`config.mk`:
```
export PLATFORM = asap7
export DESIGN_NAME = fifo_rd_stream_flat
export DESIGN_NICKNAME = d
export VERILOG_FILES = /design/src/rtl/fifo_pkg.sv /design/src/rtl/fifo_rd_stream_if.sv /design/src/rtl/rd_skid_buf.sv /design/src/rtl/fifo_rd_stream.sv /design/src/flat_wrapper.sv
export SDC_FILE = /design/constraint.sdc
export NUM_CORES = 1
export LEC_CHECK = 0
export BUFFER_PORTS_ARGS = -buffer_cell BUFx2_ASAP7_75t_R
export CAP_MARGIN = 20
export CORE_ASPECT_RATIO = 0.7
export CORE_UTILIZATION = 50
export CORNER = TC
export CTS_CLUSTER_DIAMETER = 40
export DETAILED_ROUTE_END_ITERATION = 10
export GPL_TIMING_DRIVEN = 0
export PLACE_DENSITY = 0.77
export SETUP_SLACK_MARGIN = 30.0
export SLEW_MARGIN = 20
export SYNTH_ARGS = -nofsm -noshare
export SYNTH_HDL_FRONTEND = slang
export SYNTH_SLANG_ARGS = --single-unit
export TNS_END_PERCENT = 30
```
`constraint.sdc`:
```
# times in ps, capacitances in fF
create_clock -name rclk -period 260 [get_ports rclk]
set_input_delay 13 -clock rclk [delete_from_list [all_inputs] [get_ports rclk]]
set_output_delay 13 -clock rclk [all_outputs]
set_load 2 [all_outputs]
```
`src/rtl/fifo_pkg.sv`:
```
// Shared definitions for the async FIFO read-side blocks.
package fifo_pkg;

    // Default data word width; matches the FIFO data width.
    localparam int DSIZE_DEFAULT = 8;

    // Default width of the pop and transfer counters.
    localparam int CNTW_DEFAULT = 16;

    // Skid buffer occupancy. The encoding equals the number of held words,
    // so the state doubles as the occupancy output.
    typedef enum logic [1:0] {
        OCC_EMPTY = 2'd0,
        OCC_ONE   = 2'd1,
        OCC_TWO   = 2'd2
    } occ_e;

endpackage

```
`src/rtl/fifo_rd_stream_if.sv`:
```
// FIFO read port plus the outgoing valid/ready stream.
//
// Handshake: rinc pops the FIFO head on the rclk edge where it is high, and
// it is only ever high while rempty is low. A stream word moves on every
// rclk edge where m_valid and m_ready are both high. Once m_valid rises,
// m_valid and m_data stay unchanged until that edge. m_ready may change
// freely and never feeds back into rinc.
interface fifo_rd_stream_if #(
    parameter int DSIZE = fifo_pkg::DSIZE_DEFAULT
);
    logic             rinc;
    logic [DSIZE-1:0] rdata;
    logic             rempty;
    logic             m_valid;
    logic [DSIZE-1:0] m_data;
    logic             m_ready;

    // The stream block side: pops the FIFO and sources the stream.
    modport master (
        output rinc,
        input  rdata,
        input  rempty,
        output m_valid,
        output m_data,
        input  m_ready
    );

    // The environment side: the FIFO read port and the stream consumer.
    modport slave (
        input  rinc,
        output rdata,
        output rempty,
        input  m_valid,
        input  m_data,
        output m_ready
    );
endinterface

```
`src/rtl/rd_skid_buf.sv`:
```
// Two-entry skid buffer with a registered valid/data stream output.
// The head register drives m_data; the skid register holds the second word.
module rd_skid_buf
    import fifo_pkg::*;
#(
    parameter int DSIZE = DSIZE_DEFAULT
) (
    input  logic             clk,
    input  logic             rst_n,
    input  logic             push,
    input  logic [DSIZE-1:0] push_data,
    output logic             m_valid,
    output logic [DSIZE-1:0] m_data,
    input  logic             m_ready,
    output occ_e             occ
);

    occ_e             state_q;
    logic             valid_q;
    logic [DSIZE-1:0] head_q;
    logic [DSIZE-1:0] skid_q;
    logic             xfer;

    assign xfer    = valid_q & m_ready;
    assign m_valid = valid_q;
    assign m_data  = head_q;
    assign occ     = state_q;

    // Occupancy FSM; valid and both data registers move with the state so
    // that words always leave in the order they were pushed.
    always_ff @(posedge clk or negedge rst_n) begin
        if (!rst_n) begin
            state_q <= OCC_EMPTY;
            valid_q <= 1'b0;
            head_q  <= '0;
            skid_q  <= '0;
        end else begin
            case (state_q)
                OCC_EMPTY: begin
                    if (push) begin
                        head_q  <= push_data;
                        valid_q <= 1'b1;
                        state_q <= OCC_ONE;
                    end
                end
                OCC_ONE: begin
                    if (push && !xfer) begin
                        skid_q  <= push_data;
                        state_q <= OCC_TWO;
                    end else if (!push && xfer) begin
                        valid_q <= 1'b0;
                        state_q <= OCC_EMPTY;
                    end else if (push && xfer) begin
                        // Head leaves and the new word takes its place.
                        head_q <= push_data;
                    end
                end
                OCC_TWO: begin
                    // The pop gating keeps push low here.
                    if (xfer) begin
                        head_q  <= skid_q;
                        state_q <= OCC_ONE;
                    end
                end
                default: begin
                    valid_q <= 1'b0;
                    state_q <= OCC_EMPTY;
                end
            endcase
        end
    end

endmodule

```
`src/rtl/fifo_rd_stream.sv`:
```
// Read-side consumer for the async FIFO: pops the FIFO into a two-entry
// skid buffer, presents a registered valid/ready stream and counts words.
module fifo_rd_stream
    import fifo_pkg::*;
#(
    parameter int DSIZE = DSIZE_DEFAULT,
    parameter int CNTW  = CNTW_DEFAULT
) (
    input  logic                 rclk,
    input  logic                 rrst_n,
    input  logic                 rd_en,
    fifo_rd_stream_if.master     bus,
    output logic [1:0]           occ,
    output logic [CNTW-1:0]      pop_cnt,
    output logic [CNTW-1:0]      xfer_cnt,
    output logic                 idle
);

    occ_e            occ_st;
    logic            pop;
    logic            xfer;
    logic [CNTW-1:0] pop_cnt_q;
    logic [CNTW-1:0] pop_cnt_d;
    logic [CNTW-1:0] xfer_cnt_q;
    logic [CNTW-1:0] xfer_cnt_d;

    // Pop only when the buffer has room; reset gates it immediately.
    // m_ready is deliberately absent so no ready-to-pop path exists.
    assign pop      = rrst_n & rd_en & ~bus.rempty & (occ_st != OCC_TWO);
    assign bus.rinc = pop;
    assign xfer     = bus.m_valid & bus.m_ready;

    rd_skid_buf #(
        .DSIZE (DSIZE)
    ) u_skid (
        .clk       (rclk),
        .rst_n     (rrst_n),
        .push      (pop),
        .push_data (bus.rdata),
        .m_valid   (bus.m_valid),
        .m_data    (bus.m_data),
        .m_ready   (bus.m_ready),
        .occ       (occ_st)
    );

    // Next counter values; both wrap freely.
    always_comb begin
        pop_cnt_d  = pop_cnt_q;
        xfer_cnt_d = xfer_cnt_q;
        if (pop) begin
            pop_cnt_d = pop_cnt_q + CNTW'(1);
        end
        if (xfer) begin
            xfer_cnt_d = xfer_cnt_q + CNTW'(1);
        end
    end

    // Counter registers.
    always_ff @(posedge rclk or negedge rrst_n) begin
        if (!rrst_n) begin
            pop_cnt_q  <= '0;
            xfer_cnt_q <= '0;
        end else begin
            pop_cnt_q  <= pop_cnt_d;
            xfer_cnt_q <= xfer_cnt_d;
        end
    end

    assign occ      = occ_st;
    assign pop_cnt  = pop_cnt_q;
    assign xfer_cnt = xfer_cnt_q;
    assign idle     = (occ_st == OCC_EMPTY) & bus.rempty;

endmodule
```
`src/flat_wrapper.sv`:
```
// flat-port wrapper written by rule: the top's interface ports become plain ports
module fifo_rd_stream_flat import fifo_pkg::*;
#(
    parameter int DSIZE = DSIZE_DEFAULT,
    parameter int CNTW  = CNTW_DEFAULT
)
  (rclk, rrst_n, rd_en, occ, pop_cnt, xfer_cnt, idle, bus_rinc, bus_rdata, bus_rempty, bus_m_valid, bus_m_data, bus_m_ready);
  fifo_rd_stream_if #(.DSIZE(DSIZE)) bus_i ();
  input  logic rclk;
  input  logic rrst_n;
  input  logic rd_en;
  output logic [1:0] occ;
  output logic [CNTW-1:0] pop_cnt;
  output logic [CNTW-1:0] xfer_cnt;
  output logic idle;
  output wire logic [$bits(bus_i.rinc)-1:0] bus_rinc;
  input wire logic [$bits(bus_i.rdata)-1:0] bus_rdata;
  input wire logic [$bits(bus_i.rempty)-1:0] bus_rempty;
  output wire logic [$bits(bus_i.m_valid)-1:0] bus_m_valid;
  output wire logic [$bits(bus_i.m_data)-1:0] bus_m_data;
  input wire logic [$bits(bus_i.m_ready)-1:0] bus_m_ready;
  assign bus_rinc = bus_i.rinc;
  assign bus_i.rdata = bus_rdata;
  assign bus_i.rempty = bus_rempty;
  assign bus_m_valid = bus_i.m_valid;
  assign bus_m_data = bus_i.m_data;
  assign bus_i.m_ready = bus_m_ready;
  fifo_rd_stream #(.DSIZE(DSIZE), .CNTW(CNTW)) u_core (.rclk(rclk), .rrst_n(rrst_n), .rd_en(rd_en), .bus(bus_i), .occ(occ), .pop_cnt(pop_cnt), .xfer_cnt(xfer_cnt), .idle(idle));
endmodule
```
==> Implementation_results.wiki, run 1 <==
{| class="wikitable"
! Metric !! Value
|-
| Final Max Tran Viols || 0
|-
| Root buffer cell || BUFx2_ASAP7_75t_R
|-
| Total inserted antenna cells || 0
|-
| Leftover overflow at the end of global routing || 0
|-
| Sort of element at the start of the critical path || register
|-
| Iter 0 DRT Violations || 69
|-
| Count of buffers from port buffering || 57
|-
| Post-route ant nets || 0
|-
| Final setup skew || 5.338 ps
|-
| # Max-Cap Violations || 0
|-
| Worst slew margin relative to its limit || 0.2895
|-
| Count of different cell masters after synthesis || 25
|-
| Final setup violation count || 0
|-
| Hold Fails Final Rpt || 0
|-
| Flops & latches, synth || 51
|-
| Highest routed layer || M5
|-
| Type of the worst setup path || reg -> reg
|-
| Unrepaired setup endpoints after global routing || true
|-
| Portion of the clock cycle consumed by the worst path in the final layout || 0.9605
|-
| Leading cell type by number of instances after synthesis || INVx1_ASAP7_75t_R
|-
| Routed length on M4 || 100 microns
|-
| M2 Wirelength || 301 microns
|-
| DRC violations left || 0
|-
| Complex-gate fraction of the synthesized area || 0.1180
|-
| Req. time, crit path || 298 ps
|-
| Max clock buf depth || 2
|-
| Ys Warns || 1
|-
| Total I/O pin count || 58
|-
| Max Fanout on Critical Path || 7
|-
| Lkg Pwr || 43.71 nW
|-
| Share of the core filled with cells || 0.7047
|-
| Clock insertion delay at the later pin of the skew report || 57 ps
|-
| Maximum level of the CTS H-tree || 2
|-
| Total power density per cell area || 6192 nW/um^2
|-
| Count of standard-cell rows || 26
|-
| Minimum clock period after layout || 249.7 ps
|-
| Part of the total power dissipated in sequential elements || 0.502
|-
| Top cells by area in the synthesized netlist || DFFASRHQNx1_ASAP7_75t_R (50%), XNOR2x2_ASAP7_75t_R (6.7%), INVx1_ASAP7_75t_R (6.2%)
|-
| Least-Margin Pin Slew || 227.3 ps
|-
| Setup slack at placement || -56.28 ps
|-
| Post-synthesis instance area || 38.54 sq um
|-
| First-pass GRT wire length || 1333 microns
|-
| Post-synthesis cell count || 261
|-
| Arrival time of the worst setup path || 288 ps
|-
| XOR/XNOR share of the synthesized area || 0.1165
|-
| Simple logic cell fraction of the synthesized area || 0.1824
|-
| Nature of the critical path endpoint || register
|-
| Clock network fraction of design power || 0.354
|-
| CTS sink count || 51
|-
| Internal Power || 218.1 uW
|-
| HPWL Detailed || 557.3 microns
|-
| Clock tree from TritonCTS || built
|-
| Worst Setup Slack, final || 10.27 ps
|-
| Area Growth Syn to Fin || 33.79%
|-
| Routability Congestion || 0.5441
|-
| Final total negative setup slack || 0 ps
|-
| DR pass1 iterations || 3
|-
| Most numerous cell types in the synthesized netlist || INVx1_ASAP7_75t_R (55), DFFASRHQNx1_ASAP7_75t_R (51), AO21x1_ASAP7_75t_R (27)
|-
| Num CTS Buffers || 5
|-
| IR Drop Worst-Case VDD || 0.002732 V
|-
| Die ar. || 116.7 sq um
|-
| Leading register cell type out of synthesis || DFFASRHQNx1_ASAP7_75t_R
|-
| Net Sw Power || 101.1 uW
|-
| Placed Instance Area || 46.39 sq um
|-
| Pwr Total || 319.2 uW
|-
| Finished Cell Area || 51.55 sq um
|-
| Average instance area after synthesis || 0.1476 sq um
|-
| Top achievable clock speed || 4.004 GHz
|-
| Fraction of power spent switching nets || 0.3167
|-
| Share of post-route cells with drive strength above 1 || 0.3892
|-
| Average detailed-routed wire length per instance || 1.708 microns
|-
| Detailed Route WL || 813 microns
|-
| Number of global-route vias before repair || 2869
|-
| Largest net degree at the start of global routing || 52
|-
| Cell type with the largest total area after synthesis || DFFASRHQNx1_ASAP7_75t_R
|-
| Share of async-settable or async-resettable flops after synthesis || 1.000
|-
| Clk slew on worst S/H paths || 43 ps
|-
| Via density || 6.324
|-
| Combinational fraction of design power || 0.144
|-
| Height of the chip || 9.344 microns
|-
| M3 wirelength from detailed routing || 379 microns
|-
| Dominant combinational cell family by area after synthesis || simple AND/OR/NAND/NOR gates
|-
| Starting density of the core || 0.5267
|-
| Core box area || 73.16 sq um
|-
| # nets final || 436
|-
| Via count of the routed design || 3010
|-
| Share of the synthesized area in the top cell type || 0.5017
|-
| Sequential fraction of the synthesis area || 0.5017
|-
| Overall fraction of global-route tracks in use || 0.08787
|-
| Worst Hold Class || in -> reg
|-
| Adder and majority cell fraction of the synthesized area || 0
|-
| Result of the run || finished clean
|-
| Die Span X || 12.49 microns
|}
cell usage in the layout (no fill, tap or decap), types with 7 or more instances in the layout:
cell type,instances
TIEHIx1_ASAP7_75t_R,51
BUFx2_ASAP7_75t_R,86
OA211x2_ASAP7_75t_R,8
XNOR2x2_ASAP7_75t_R,16
XNOR2x1_ASAP7_75t_R,11
AND3x1_ASAP7_75t_R,21
BUFx3_ASAP7_75t_R,29
OR3x1_ASAP7_75t_R,10
INVx1_ASAP7_75t_R,52
DFFASRHQNx1_ASAP7_75t_R,51
OR5x1_ASAP7_75t_R,7
AO21x1_ASAP7_75t_R,27
OR4x1_ASAP7_75t_R,14
timing repair:
action / 4_1_cts / 5_1_grt
endpoints found under the setup margin: 46 / 44
pin swaps: 11 / 3
hold buffers: 19 / 0
cloned: 2 / 1
hold endpoints to repair: 70 / 0
setup buffers: 23 / 3
resized for setup: 16 / 7
critical path, stage by stage (launching register included):
cell	delay, ps
DFFASRHQNx1_ASAP7_75t_R	76
OR4x1_ASAP7_75t_R	43
OR3x2_ASAP7_75t_R	45
OR5x1_ASAP7_75t_R	51
XNOR2x1_ASAP7_75t_R	15
path summary, 6_finish.rpt:
check	cells past startpoint	from	endpoint	slack, ps
setup / recovery	4	u_core.pop_cnt[2]	u_core.pop_cnt[9]	10
hold / removal	4	bus_rdata[1]	u_core.u_skid.m_data[1]	8
setup reg to reg	4	u_core.pop_cnt[2]	u_core.pop_cnt[9]	10
hold reg to reg	2	u_core.pop_cnt[15]	u_core.pop_cnt[15]	64
max in group asynchronous	2	rrst_n	u_core.pop_cnt[5]	198
min in group asynchronous	2	rrst_n	u_core.u_skid.skid_q[3]	12
power by group through the flow:
| stage | sequential [mW] | clock (mW) | combinational [mW] |
|---|---|---|---|
| 2_1_floorplan | 0.166 | 0 | 0.0226 |
| 3_3_place_gp | 0.166 | 0 | 0.0381 |
| 3_5_place_dp | 0.167 | 0 | 0.0384 |
| 4_1_cts | 0.160 | 0.115 | 0.0458 |
| 5_1_grt | 0.160 | 0.120 | 0.0487 |
| 6_report | 0.160 | 0.113 | 0.0461 |
stage by stage:
stage / instances / hold WS, ps
after floorplan: 311 / -8.163
after global placement: 420 / 46.19
after detailed placement: 420 / 47.20
after CTS: 472 / 6.140
after global routing: 476 / 3.887
final: 476 / 7.844
kinds of logic after synthesis:
logic type,after synthesis
and+or+nand+nor,73
buffers and inverters,64
DFF,51
AOI/OAI and AO/OA,45
xor gates and xnor gates,27
other,1
registers in the layout, indices dropped and copies added (netlist names):
| name | flops |
|---|---|
| u_core.u_skid.m_data | 8 |
| u_core.u_skid.occ | 2 |
| u_core.u_skid.m_valid | 1 |
| u_core.xfer_cnt | 16 |
| u_core.pop_cnt | 16 |
| u_core.u_skid.skid_q | 8 |
area by class of cell:
class,count,area [sq um]
Clock buffer,8,0.7144
Tie cell,51,2.231
Fill cell,408,21.61
Inverter,55,2.479
Sequential cell,51,19.33
Multi-Input combinational cell,146,16.26
Buffer,9,0.9623
Timing Repair Buffer,104,8.063
Tap cell,52,1.516
layer usage:
| metal | vias up | global-route usage |
|---|---|---|
| M2 | 1617 | 0.2155 |
| M7 | - | 0 |
| M5 | 0 | 0.02520 |
| M3 | 222 | 0.1599 |
| M6 | 0 | 0 |
| M4 | 43 | 0.03324 |
| M1 | 1128 | - |
No activity file was read; power rests on OpenSTA's default activity.
==> run 2: changes to the inputs <==
--- a/config.mk
+++ b/config.mk
@@ -14,6 +14,7 @@
 export DETAILED_ROUTE_END_ITERATION = 10
 export GPL_TIMING_DRIVEN = 0
 export PLACE_DENSITY = 0.77
+export REMOVE_ABC_BUFFERS = 1
 export SETUP_SLACK_MARGIN = 30.0
 export SLEW_MARGIN = 20
 export SYNTH_ARGS = -nofsm -noshare
==> run 2 against run 1 <==
  * Clock power hardly changed
  * Register-to-register slack barely moved
  * Cell count decreased by 2.3%
==> Implementation_results.wiki, run 2 (synthesis gave the netlist of run 1 again) <==
{| class="wikitable"
! Metric !! Value
|-
| Result of the run || finished clean
|-
| Average detailed-routed wire length per instance || 1.710 microns
|-
| Starting density of the core || 0.5267
|-
| Final setup skew || 5.685 ps
|-
| Arrival time of the worst setup path || 290 ps
|-
| Routability Congestion || 0.5632
|-
| Largest net degree at the start of global routing || 52
|-
| Num CTS Buffers || 5
|-
| Minimum clock period after layout || 250.2 ps
|-
| Max Fanout on Critical Path || 7
|-
| Combinational fraction of design power || 0.144
|-
| Sort of element at the start of the critical path || register
|-
| Iter 0 DRT Violations || 120
|-
| Crit path capture || u_core.pop_cnt[9]
|-
| Via count of the routed design || 3015
|-
| Worst Hold Class || in -> async
|-
| Pwr Total || 320.9 uW
|-
| Area Growth Syn to Fin || 30.95%
|-
| Clk slew on worst S/H paths || 45 ps
|-
| Final Max Tran Viols || 0
|-
| Fraction of power spent switching nets || 0.3185
|-
| Finished Cell Area || 50.46 sq um
|-
| Total I/O pin count || 58
|-
| Clock tree from TritonCTS || built
|-
| Net Sw Power || 102.2 uW
|-
| Type of the worst setup path || reg -> reg
|-
| Lkg Pwr || 41.11 nW
|-
| HPWL Detailed || 522.9 microns
|-
| Count of standard-cell rows || 26
|-
| Least-Margin Pin Slew || 253.0 ps
|-
| Via density || 6.484
|-
| Core box area || 73.16 sq um
|-
| Clock insertion delay at the later pin of the skew report || 57 ps
|-
| CTS sink count || 51
|-
| Total power density per cell area || 6360 nW/um^2
|-
| Endpoint of the worst register-to-register path || u_core.pop_cnt[9]
|-
| Placed Instance Area || 45.71 sq um
|-
| Total inserted antenna cells || 0
|-
| Internal Power || 218.7 uW
|-
| Final total negative setup slack || 0 ps
|-
| Routed length on M4 || 104 microns
|-
| Maximum level of the CTS H-tree || 2
|-
| Worst slew margin relative to its limit || 0.2095
|-
| Max clock buf depth || 2
|-
| First-pass GRT wire length || 1260 microns
|-
| IR Drop Worst-Case VDD || 0.003098 V
|-
| Nature of the critical path endpoint || register
|-
| Share of post-route cells with drive strength above 1 || 0.3729
|-
| Unrepaired setup endpoints after global routing || true
|-
| Count of buffers from port buffering || 57
|-
| Die ar. || 116.7 sq um
|-
| Setup slack at placement || -64.09 ps
|-
| Root buffer cell || BUFx2_ASAP7_75t_R
|-
| # Max-Cap Violations || 0
|-
| Worst Setup Slack, final || 9.784 ps
|-
| DR pass1 iterations || 3
|-
| Leftover overflow at the end of global routing || 0
|-
| Final setup violation count || 0
|-
| # nets final || 425
|-
| Portion of the clock cycle consumed by the worst path in the final layout || 0.9624
|-
| Critical Path Source || u_core.pop_cnt[3]
|-
| DRC violations left || 0
|-
| Post-route ant nets || 0
|-
| M3 wirelength from detailed routing || 376 microns
|-
| M2 Wirelength || 278 microns
|-
| Hold Fails Final Rpt || 0
|-
| Worst R2R Path Depth || 4
|-
| Most common cell after layout, fill and taps aside || BUFx2_ASAP7_75t_R
|-
| Reg-to-reg startpoint || u_core.pop_cnt[3]
|-
| Highest-count cells in the layout ignoring fill and taps || BUFx2_ASAP7_75t_R (81), INVx1_ASAP7_75t_R (53), DFFASRHQNx1_ASAP7_75t_R (51), TIEHIx1_ASAP7_75t_R (51)
|-
| Top achievable clock speed || 3.997 GHz
|-
| Overall fraction of global-route tracks in use || 0.08416
|-
| Part of the total power dissipated in sequential elements || 0.500
|-
| Detailed Route WL || 795 microns
|-
| Height of the chip || 9.344 microns
|-
| Die Span X || 12.49 microns
|-
| Number of global-route vias before repair || 2717
|-
| Worst reg-to-reg setup slack || 10 ps
|-
| Req. time, crit path || 300 ps
|-
| Clock network fraction of design power || 0.356
|}
-- run 2: power groups by stage --
stage | combinational [mW] | sequential [mW] | clock, mW
final | 0.0462 | 0.161 | 0.114
after global routing | 0.0490 | 0.161 | 0.121
after CTS | 0.0456 | 0.160 | 0.114
after detailed placement | 0.0370 | 0.167 | 0
after global placement | 0.0367 | 0.167 | 0
after floorplan | 0.0214 | 0.166 | 0
-- run 2: routing by layer --
layer  GRT usage  vias to the layer above  part of all wire
M4       0.03219                       42              0.13
M5       0.02772                        0             0.044
M2        0.2031                     1634              0.35
M3        0.1529                      236              0.47
M1             -                     1103                 -
M6             0                        0                 0
M7             0                        -                 0
-- run 2: layout make-up --
| type | count | area [sq um] |
|---|---|---|
| Inverter | 55 | 2.464 |
| Multi-Input combinational cell | 145 | 16.15 |
| Clock buffer | 8 | 0.7144 |
| Tie cell | 51 | 2.231 |
| Sequential cell | 51 | 19.33 |
| Fill cell | 404 | 22.70 |
| Tap cell | 52 | 1.516 |
| Timing Repair Buffer | 103 | 8.048 |
-- run 2: worst max-delay path: stages, from the launching register on --
cell,delay (ps)
DFFASRHQNx1_ASAP7_75t_R,71
OR4x1_ASAP7_75t_R,46
OR3x2_ASAP7_75t_R,47
OR5x1_ASAP7_75t_R,54
XNOR2x1_ASAP7_75t_R,14
-- run 2: timing repair --
item                                   CTS  global route
endpoints found under the hold margin   70             1
setup buffers                           23             4
setup endpoints to repair               51            43
pin swaps                                9             9
hold buffers                            18             1
gates resized for setup                  6             4
-- run 2: worst min-delay path by stage --
stage | end | depth (start not counted) | slack [ps] | startpoint
global route | u_core.u_skid.m_data[7] | 4 | 2 | bus_rdata[7]
floorplan | u_core.pop_cnt[0] | 0 | -8 | rrst_n
CTS | u_core.u_skid.skid_q[2] | 4 | 0.1 | bus_rdata[2]
finish | u_core.u_skid.m_data[0] | 2 | 4 | rrst_n
global placement | u_core.u_skid.occ[0] | 2 | 47 | bus_m_ready
detailed placement | u_core.u_skid.occ[0] | 2 | 47 | bus_m_ready
-- run 2: through the flow --
stage,utilization,instances,hold WS (ps)
after detailed placement,0.6248,411,47.39
after floorplan,-,302,-8.163
after global placement,0.6248,411,47.23
final,0.6897,465,4.246
after global routing,0.6897,465,1.704
after CTS,0.6825,460,0.1202
